**src/rtl/timer_pkg.sv**
```systemverilog
// Shared types and constants for the programmable seconds timer.
//   timer_state_t : FSM state encoding (IDLE, RUN, PAUSED, DONE)
//   MODE_ONESHOT / MODE_PERIODIC : value of the latched "periodic" input
package timer_pkg;

    typedef enum logic [1:0] {
        IDLE   = 2'd0,
        RUN    = 2'd1,
        PAUSED = 2'd2,
        DONE   = 2'd3
    } timer_state_t;

    localparam logic MODE_ONESHOT  = 1'b0;
    localparam logic MODE_PERIODIC = 1'b1;

endpackage

```
**src/rtl/sec_prescaler.sv**
```systemverilog
// Divides clk down to a one-cycle tick once per second.
// Ports:
//   clk  in  system clock
//   rst  in  synchronous, active-high reset (count <= 0)
//   clr  in  synchronous clear (count <= 0), used on (re)start
//   en   in  count enable; the count holds while low
//   tick out high in the cycle the count sits at CLOCK_FREQ-1 while en
module sec_prescaler #(
    parameter int unsigned CLOCK_FREQ = 100_000_000
) (
    input  logic clk,
    input  logic rst,
    input  logic clr,
    input  logic en,
    output logic tick
);

    localparam int unsigned CNT_W = (CLOCK_FREQ > 1) ? $clog2(CLOCK_FREQ) : 1;
    localparam logic [CNT_W-1:0] TERM = CNT_W'(CLOCK_FREQ - 1);

    logic [CNT_W-1:0] count;

    assign tick = en && (count == TERM);

    always_ff @(posedge clk) begin
        if (rst || clr) begin
            count <= '0;
        end else if (en) begin
            if (count == TERM) begin
                count <= '0;
            end else begin
                count <= count + 1'b1;
            end
        end
    end

endmodule

```
**src/rtl/seconds_timer.sv**
```systemverilog
// Programmable seconds timer with pause/resume, one-shot or periodic mode.
// Optional feature: define SECONDS_OUT_EN to expose secs_left.
// Ports:
//   clk       in   system clock
//   rst       in   synchronous, active-high reset
//   start     in   1-cycle pulse: latch duration/periodic and (re)start
//   pause     in   level: freeze the countdown while high (RUN only)
//   periodic  in   sampled at start: 0 one-shot, 1 auto-reload
//   duration  in   seconds to count, sampled at start
//   busy      out  high in RUN or PAUSED
//   timeout   out  level: one-shot completed, held until start or rst
//   expire    out  1-cycle pulse at each expiry
//   secs_left out  remaining whole seconds (SECONDS_OUT_EN only)
module seconds_timer
    import timer_pkg::*;
#(
    parameter int unsigned CLOCK_FREQ = 100_000_000,
    parameter int unsigned SEC_W      = 8
) (
    input  logic             clk,
    input  logic             rst,
    input  logic             start,
    input  logic             pause,
    input  logic             periodic,
    input  logic [SEC_W-1:0] duration,
    output logic             busy,
    output logic             timeout,
    output logic             expire
`ifdef SECONDS_OUT_EN
    ,
    output logic [SEC_W-1:0] secs_left
`endif
);

    timer_state_t     state;
    logic [SEC_W-1:0] remaining;
    logic [SEC_W-1:0] dur_q;
    logic             mode_q;
    logic             sec_tick;

    sec_prescaler #(
        .CLOCK_FREQ(CLOCK_FREQ)
    ) u_prescaler (
        .clk  (clk),
        .rst  (rst),
        .clr  (start),
        .en   (state == RUN),
        .tick (sec_tick)
    );

`ifdef SECONDS_OUT_EN
    // remaining is itself a register and is already 0 outside RUN/PAUSED,
    // so it is exposed directly.
    assign secs_left = remaining;
`endif

    always_ff @(posedge clk) begin
        if (rst) begin
            state     <= IDLE;
            remaining <= '0;
            dur_q     <= '0;
            mode_q    <= MODE_ONESHOT;
            busy      <= 1'b0;
            timeout   <= 1'b0;
            expire    <= 1'b0;
        end else begin
            expire <= 1'b0;
            if (start) begin
                // start wins over pause and over a coincident expiry
                dur_q     <= duration;
                mode_q    <= periodic;
                remaining <= duration;
                if (duration == '0) begin
                    state   <= DONE;
                    busy    <= 1'b0;
                    expire  <= 1'b1;
                    timeout <= 1'b1;
                end else begin
                    state   <= RUN;
                    busy    <= 1'b1;
                    timeout <= 1'b0;
                end
            end else begin
                case (state)
                    RUN: begin
                        // the prescaler still counts in the cycle pause is first
                        // seen, so a tick landing there must be honoured
                        if (sec_tick && remaining == SEC_W'(1)) begin
                            expire <= 1'b1;
                            if (mode_q == MODE_PERIODIC) begin
                                remaining <= dur_q;
                                state     <= pause ? PAUSED : RUN;
                            end else begin
                                remaining <= '0;
                                state     <= DONE;
                                busy      <= 1'b0;
                                timeout   <= 1'b1;
                            end
                        end else begin
                            if (sec_tick && remaining > SEC_W'(1)) begin
                                remaining <= remaining - 1'b1;
                            end
                            if (pause) begin
                                state <= PAUSED;
                            end
                        end
                    end
                    PAUSED: begin
                        if (!pause) begin
                            state <= RUN;
                        end
                    end
                    default: begin
                        // IDLE and DONE only leave on start
                    end
                endcase
            end
        end
    end

endmodule

```
**config.mk**
```make
export PLATFORM = ihp-sg13g2
export DESIGN_NAME = seconds_timer
export DESIGN_NICKNAME = d
export VERILOG_FILES = /design/src/rtl/timer_pkg.sv /design/src/rtl/sec_prescaler.sv /design/src/rtl/seconds_timer.sv
export SDC_FILE = /design/constraint.sdc
export NUM_CORES = 1
export LEC_CHECK = 0
export BUFFER_PORTS_ARGS = -buffer_cell sg13g2_buf_2
export CAP_MARGIN = 30
export CORE_MARGIN = 25
export CORE_UTILIZATION = 54
export CTS_CLUSTER_SIZE = 4
export DETAILED_ROUTE_END_ITERATION = 16
export PLACE_DENSITY = 0.87
export SLEW_MARGIN = 20
export SYNTH_ARGS = -nofsm -noshare
export SYNTH_HDL_FRONTEND = slang
export SYNTH_SLANG_ARGS = --single-unit
```
**constraint.sdc**
```tcl
create_clock -name clk -period 1.35 [get_ports clk]
set_input_delay 0.27 -clock clk [delete_from_list [all_inputs] [get_ports clk]]
set_output_delay 0.27 -clock clk [all_outputs]
set_load 0.02 [all_outputs]
```
After elaboration in Yosys (flattened, before gate mapping)
Index checks and enable logic that the tools add are counted.

storage, ports and cells
  word-level logic and storage cells = 57
  bits in writable memories = 0
  register bits = 49
  memory bits (read-only) = 0
  output and inout bits = 3
  latch bits = 0
  memories kept = 0

cells by class
  eq/ne operators = 7
  reduce and logical (&&, ||, !) cells = 12
  divide/modulo/power cells = 0
  magnitude comparators = 1
  multiply operators = 0
  $add $sub $neg = 2
  multiplexer cells = 27
  bitwise gates (word level) = 0
  shifts and indexed selects = 0

operators by type and width
  kind                                                            count
  two-way mux 8 bit                                               5
  adder 27 x 1 -> 27 bit (second input constant)                  1
  equality test 27 bit (second input constant)                    1
  two-way mux 27 bit                                              1
  two-way mux 2 bit                                               7
  two-way mux 1 bit                                               13
  equality test 8 x 1 -> 1 bit (second input constant)            1
  greater-than comparator 8 x 1 -> 1 bit (second input constant)  1
  logical NOT 8 bit                                               1
  subtractor 8 x 1 -> 8 bit (second input constant)               1
  AND reduction 3 bit                                             2
  nonzero test 3 bit                                              2
  inequality test 4 bit (second input constant)                   1
  case mux 2 bit (2 select lines)                                 1
  nonzero test 2 bit                                              2
  logical AND 1 bit                                               3
  inequality test 3 bit (second input constant)                   1
  equality test 2 x 1 -> 1 bit (second input constant)            1
  equality test 2 bit (second input constant)                     1
  inequality test 2 bit (second input constant)                   1
  AND reduction 2 bit                                             1
  logical OR 1 bit                                                1

Longest topological paths before layout
Gate-level depths: netlist (run 1).

  word-level depth = 7
  mapped depth = 8

Modules after synthesis
From an unflattened synthesis (run 1), not the netlist that was laid out.

second synthesis, totals
  cells, all modules = 301
  area, all modules = 4955.0 um^2

by module, submodules not included
  module         sequential area each (um^2)  area an instance (um^2)  cells an instance  times used
  sec_prescaler  1322.7                       2518.4                   141                1
  seconds_timer  1077.8                       2436.6                   160                1

Worst setup path after synthesis (run 1)
Ideal clock, no wire load.

  kind = register to register
  from = register u_prescaler.count[16]
  to = register remaining[0]
  arrival = 1.241 ns
  path slack = -0.007 ns
  setup time = 0.116 ns
  stages on the path, launching flop included = 9
  clock period less this slack = 1.357 ns
  buffers on the path = 2
  path through = dfrbpq_1 > nand4_1 > nor4_1 > nand4_1 > buf_2 > or3_1 > buf_4 > a221oi_1 > or2_1

between the ends
  cells in the longest elaborated chain, start to end = 6
  elaborated cells between the ends (all ways) = 9

ends and longest elaborated chain
  element                   RTL line              text
  start: declaration        sec_prescaler.sv:21   logic [CNT_W-1:0] count;
  start signal: assignment  sec_prescaler.sv:32   count <= count + 1'b1;
  equality test 27 bit *    sec_prescaler.sv:23   assign tick = en && (count == TERM);
  logical AND 1 bit *       sec_prescaler.sv:23
  logical AND 1 bit         seconds_timer.sv:88   if (sec_tick && remaining == SEC_W'(1)) begin
  two-way mux 8 bit         seconds_timer.sv:88
  two-way mux 8 bit         seconds_timer.sv:84   case (state)
  two-way mux 8 bit         seconds_timer.sv:68   if (start) begin
  end signal: assignment    seconds_timer.sv:72   remaining <= duration;
  end signal: assignment    seconds_timer.sv:91   remaining <= dur_q;
  end signal: assignment    seconds_timer.sv:101  remaining <= remaining - 1'b1;
  end: declaration          seconds_timer.sv:36   logic [SEC_W-1:0] remaining;

Every way passes the cells marked *; elsewhere a longest branch is shown, timed or not. The select of a mux whose other input is x is not followed.
A chain may end at the register's enable or synchronous reset.

Final worst setup path (run 1)
  from = register u_prescaler.count[23]
  to = register remaining[3]

Same word-level chain as after synthesis.

==> metrics.txt, run 1 <==
Total Wirelength=9.30 mm; Finished Cell Area=6150 um2; grt total ovfl=0; share of layout cells above drive strength 1=14.2%; Reg clk slew, reported paths=0.05 ns; Die Wd=145 um; via count=2527; Initial Util=56.9%; Worst path depth=9; WS Path Type=reg -> reg; CP endpoint kind=flip-flop; Least-Margin Pin Slew=0.194 ns; Detail Placement HPWL=6.69 mm; Final Hold Vio Count=0; die area=21000 um2; sequential fraction of the synthesis area=49.2%; outcome=finished with violations; Total GRT Usage=5.85%; antenna viol nets, final=0; Diodes inserted=0; Hold WS=0.210 ns; CP bufs+invs=3; Combinational Power Share=8.3%; failing checks=setup timing; Rel. slew slack=92.3%; standard-cell rows=24; Post-Synthesis Cells=309; Netlist cell types=29; Hold Crit Class=in -> reg; Die H=145 um; worst-path maximum fanout=8; most frequent cells in the layout=57 x buf_1, 53 x nor2_1, 49 x tiehi; WL per Instance=21.0 um; Clock Latency Late Sink=0.23 ns; TritonCTS Sinks=49; drt pass-1 iters=4; flops & latches, synth=49; cts bufs inserted=9; gpl congestion=0.495; vias in the first global route=2467; drt via density=5.69; initial antenna violation count=0; worst-path cell with the longest stage delay=dfrbpq_1; largest net degree at the start of global routing=9; clock period minus final worst setup slack=1.39 ns; RSZ-0062 raised after global routing=yes; PwrDens=462 nW/um2; top_reg_cell synth=dfrbpq_1; Clock Path Buffers=2; setup slack after layout=-0.0430 ns; final setup violation count=17; I/O pin cnt=16; design internal power=2360 uW; max cap viols=0; Mapped Area=4880 um2; setup TNS=-0.322 ns; P&R area growth vs syn=26.0%; Clock H-tree levels=3; commonest non-fill, non-tap cell in the layout=buf_1; FF-to-FF path depth=9; Syn Area/Cell=15.8 um2; LEAKAGE=0.182 uW; Iter 0 DRT Violations=245; sw frac=16.8%; Reg power frac=71.2%; clock share of power=20.5%; Clock Skew=0.00762 ns; CTS Root Cell=buf_4; TritonCTS clock tree=done; Post-DP Area=5660 um2; Critical Path Start Type=flip-flop; port buffer count=15; Crit path required time=1.43 ns; first-pass GRT wire length=14.3 mm; Max VDD drop=7340 uV; critical-path cell list=nand4_1, buf_2, nor4_2, nand4_1, buf_4, buf_4, nor3_2, nor2_1, a221oi_1; Worst Hold Depth=3; sw power=478 uW; fill count=389; period utilization=103%; YS warnings=1; nets=452; Max Slew Vio Count=0; max incr delay on CP=0.19 ns; pins over their fanout limit=0; CP Data Arrival Time=1.47 ns; Largest delay share family, worst path=simple AND/OR/NAND/NOR gates; Residual DRC=0; Well Taps=0; core area=8580 um2; Fmax=0.718 GHz
==> kinds of logic after synthesis <==
kind of cell    count (synthesis)  share of synthesized area [%]
other cells                     1                          0.149
flops                          49                           49.2
buf+inv                        24                           3.61
compound gates                 39                           8.70
xor+xnor                       30                           8.93
simple gates                  166                           29.4
==> state kept, by name, indices dropped and copies added, names as in the netlist <==
register / flops
state: 2
busy: 1
expire: 1
dur_q: 8
timeout: 1
u_prescaler.count: 27
mode_q: 1
remaining: 8
==> power by group through the flow <==
stage	sequential, uW	combinational, uW	clock, uW
after CTS	2020	218	602
after global routing	2020	262	655
after detailed placement	2040	212	0
after global placement	2040	207	0
final	2020	235	582
after floorplan	2050	132	0
==> repair_timing <==
item | 4_1_cts | 5_1_grt
pin swaps | 6 | 21
hold buffers | 0 | 0
setup endpoints to repair | 13 | 29
resized for setup | 7 | 28
setup buffers | 1 | 16
==> synth_stat cells, types with 2 or more instances <==
cell type,instances,area (um2)
nor2b_1,4,36.3
and2_1,7,63.5
nand3_1,8,72.6
nand2b_1,3,27.2
nand3b_1,2,25.4
a221oi_1,11,160
nand4_1,13,142
and4_1,3,43.5
a21o_1,3,38.1
nor3_1,18,163
a21oi_1,15,136
buf_2,4,36.3
buf_1,12,87.1
xor2_1,18,261
or2_1,7,63.5
nor4_1,6,65.3
nor2_1,56,406
xnor2_1,12,174
or3_1,4,50.8
inv_1,7,38.1
nand2_1,31,225
dfrbpq_1,49,2400
o21ai_1,10,90.7
==> worst reg2reg max path: cells and delay by family, from the launching register on <==
| kind | cells | stage delay, ns |
|---|---|---|
| AO/OA/AOI/OAI | 1 | 0.16 |
| AND/OR/NAND/NOR | 5 | 0.54 |
| buffers and inverters | 3 | 0.35 |
| flip-flops | 1 | 0.19 |
==> stage by stage <==
stage | power [uW] | worst slack, ns | cells | util, %
2_1_floorplan | 2180 | 0.0155 | 357 | -
3_3_place_gp | 2250 | 0.0156 | 411 | 66.0
3_5_place_dp | 2260 | -0.0590 | 411 | 66.0
4_1_cts | 2840 | -0.0121 | 428 | 68.6
5_1_grt | 2940 | -0.101 | 444 | 71.7
6_report | 2840 | -0.0430 | 444 | 71.7
==> worst paths after layout <==
kind / start / endpoint / slack [ns]
min: periodic / mode_q$_SDFFE_PP0P_ / 0.21
min reg2reg: timeout$_SDFFE_PP0P_ / timeout$_SDFFE_PP0P_ / 0.31
max reg2reg: u_prescaler.count[23]$_SDFFE_PP0P_ / remaining[3]$_SDFFE_PP0P_ / -0.04
max: u_prescaler.count[23]$_SDFFE_PP0P_ / remaining[3]$_SDFFE_PP0P_ / -0.04
==> area by class of cell <==
class	count	area, um2	area share [%]
Clock inverter	7	38.1	0.620
Tie cell	49	356	5.79
Sequential cell	49	2410	39.2
Timing Repair Buffer	88	764	12.4
Multi-Input combinational cell	235	2410	39.3
Inverter	7	38.1	0.620
Clock buffer	9	131	2.13
==> routing by layer <==
layer / track usage [%] / up-vias / routed length [um]
Metal1: - / 1321 / -
Metal2: 14.4 / 1093 / 4740
Metal3: 9.33 / 104 / 4000
Metal4: 0.235 / 9 / 481
Metal5: 0 / - / 77
Note: power is estimated with default switching activity, not from simulation.
==> run 2, diff against run 1 <==
--- a/config.mk
+++ b/config.mk
@@ -12,6 +12,7 @@
 export CTS_CLUSTER_SIZE = 4
 export DETAILED_ROUTE_END_ITERATION = 16
 export PLACE_DENSITY = 0.87
+export SKIP_LAST_GASP = 1
 export SLEW_MARGIN = 20
 export SYNTH_ARGS = -nofsm -noshare
 export SYNTH_HDL_FRONTEND = slang
==> metrics.txt, run 2 (synthesis results as in run 1) <==
Total GRT Usage=5.85% (unchanged); max reg flops=27 (unchanged); Final Hold Vio Count=0 (unchanged); Largest regs=u_prescaler.count x27, dur_q x8, remaining x8; cts bufs inserted=9 (unchanged); Fmax=0.722 GHz (+0.63%); standard-cell rows=24 (unchanged); DRT Metal2 WL=4.71 mm (-0.82%); fill count=388 (-0.26%); DR WL Metal3=4.06 mm (+1.5%); first-pass GRT wire length=14.3 mm (unchanged); Die H=145 um (unchanged); CTS Root Cell=buf_4; Finished Cell Area=6140 um2 (-0.18%); Largest delay share family, worst path=simple AND/OR/NAND/NOR gates; nets=452 (unchanged); Critical Path Start Type=flip-flop; pins over their fanout limit=0 (unchanged); max incr delay on CP=0.19 ns (about the same); failing checks=setup timing; I/O pin cnt=16 (unchanged); PwrDens=463 nW/um2 (+0.18%); clock period minus final worst setup slack=1.38 ns (-0.00866 ns); Iter 0 DRT Violations=253 (+3.3%); Max VDD drop=7320 uV (-0.17%); largest net degree at the start of global routing=9 (unchanged); post-layout util=71.5% (-0.13 points); max cap viols=0 (unchanged); Clock Skew=0.00773 ns (+0.000105 ns); Most flops, register=u_prescaler.count; most frequent cells in the layout=57 x buf_1, 54 x nor2_1, 49 x tiehi; period utilization=103% (-0.64 points); commonest non-fill, non-tap cell in the layout=buf_1; Total Wirelength=9.29 mm (-0.17%); critical-path cell list=nand4_1, buf_2, nor4_2, nand4_1, buf_4, buf_4, nor3_2, nor2_1, a221oi_1; Residual DRC=0 (unchanged); Detail Placement HPWL=6.69 mm (unchanged); Clock H-tree levels=3 (unchanged); Post-DP Area=5660 um2 (unchanged); LEAKAGE=0.183 uW (+0.57%); vias in the first global route=2467 (unchanged); Routed Metal4 length=507 um (+5.4%); Reg clk slew, reported paths=0.05 ns (about the same); Least-Margin Pin Slew=0.193 ns (-0.000461 ns); Die Wd=145 um (unchanged); WS Path Type=reg -> reg; share of layout cells above drive strength 1=13.7% (-0.45 points); PnR Total Power=2840 uW (about the same); WL per Instance=20.9 um (-0.17%); setup slack after layout=-0.0343 ns (+0.00866 ns); CP bufs+invs=3 (unchanged); setup TNS=-0.297 ns (+0.0251 ns); Post-CTS Hold Buffers=0 (unchanged); drt pass-1 iters=4 (unchanged); Clock Latency Late Sink=0.23 ns (about the same); drt via density=5.69 (about the same); Rel. slew slack=92.3% (about the same); TritonCTS clock tree=done; Well Taps=0 (unchanged); worst-path cell with the longest stage delay=dfrbpq_1; Diodes inserted=0 (unchanged); Crit path required time=1.44 ns (about the same); gpl congestion=0.495 (unchanged); TritonCTS Sinks=49 (unchanged); antenna viol nets, final=0 (unchanged); Hold Crit Class=in -> reg; final setup violation count=19 (+2); CP endpoint kind=flip-flop; core area=8580 um2 (unchanged); RSZ-0062 raised after global routing=yes; P&R area growth vs syn=25.8%; worst slack at placement=-0.0590 ns (unchanged); via count=2526 (-0.040%); die area=21000 um2 (unchanged); Max Slew Vio Count=0 (unchanged); internal reg-to-reg setup slack=-0.03 ns (about the same); initial antenna violation count=0 (unchanged); Clock Path Buffers=2 (unchanged); Initial Util=56.9% (unchanged); CP Data Arrival Time=1.47 ns (about the same); grt total ovfl=0 (unchanged); port buffer count=15 (unchanged); worst-path maximum fanout=8 (unchanged); outcome=finished with violations
[run 2: worst paths after layout]
| kind | start | endpoint | cells after the start |
|---|---|---|---|
| min reg2reg | timeout$_SDFFE_PP0P_ | timeout$_SDFFE_PP0P_ | 2 |
| min | periodic | mode_q$_SDFFE_PP0P_ | 3 |
| max | u_prescaler.count[23]$_SDFFE_PP0P_ | remaining[7]$_SDFFE_PP0P_ | 9 |
| max reg2reg | u_prescaler.count[23]$_SDFFE_PP0P_ | remaining[7]$_SDFFE_PP0P_ | 9 |
[run 2: final cells by class]
cell class | instances | area [um2] | share of cell area (%)
timing repair buffer | 88 | 764 | 12.4
multi-input combinational | 235 | 2400 | 39.1
tie | 49 | 356 | 5.80
clock inverter | 7 | 38.1 | 0.621
inverter | 7 | 38.1 | 0.621
sequential | 49 | 2410 | 39.2
clock buffer | 9 | 131 | 2.13
[run 2: metal layers]
layer   vias to the layer above  share of wire, %  track usage [%]
Metal4                        3               5.5            0.235
Metal5                        -              0.16                0
Metal2                     1107                51             14.4
Metal3                       95                44             9.33
Metal1                     1321                 -                -
[run 2: power by group]
group	total (uW)	switching [uW]	internal (uW)
clock	582	321	261
combinational	236	142	94.3
sequential	2020	15.8	2010
[run 2: worst reg2reg max path, stage delays in order, from the launching register on]
cell and delay, ns:
dfrbpq_1 0.19, nand4_1 0.12, buf_2 0.12, nor4_2 0.14, nand4_1 0.13, buf_4 0.12
buf_4 0.11, nor3_2 0.11, nor2_1 0.05, a221oi_1 0.15
[run 2: metrics by stage]
| stage | hold slack [ns] | std cells |
|---|---|---|
| after global placement | 0.287 | 411 |
| final | 0.211 | 444 |
| after detailed placement | 0.293 | 411 |
| after CTS | 0.196 | 428 |
| after floorplan | 0.277 | 357 |
| after global routing | 0.180 | 444 |
[run 2: timing repair]
item,4_1_cts,5_1_grt
setup buffers,1,16
gates resized for setup,7,26
pin swaps,6,21
setup endpoints to repair,13,29
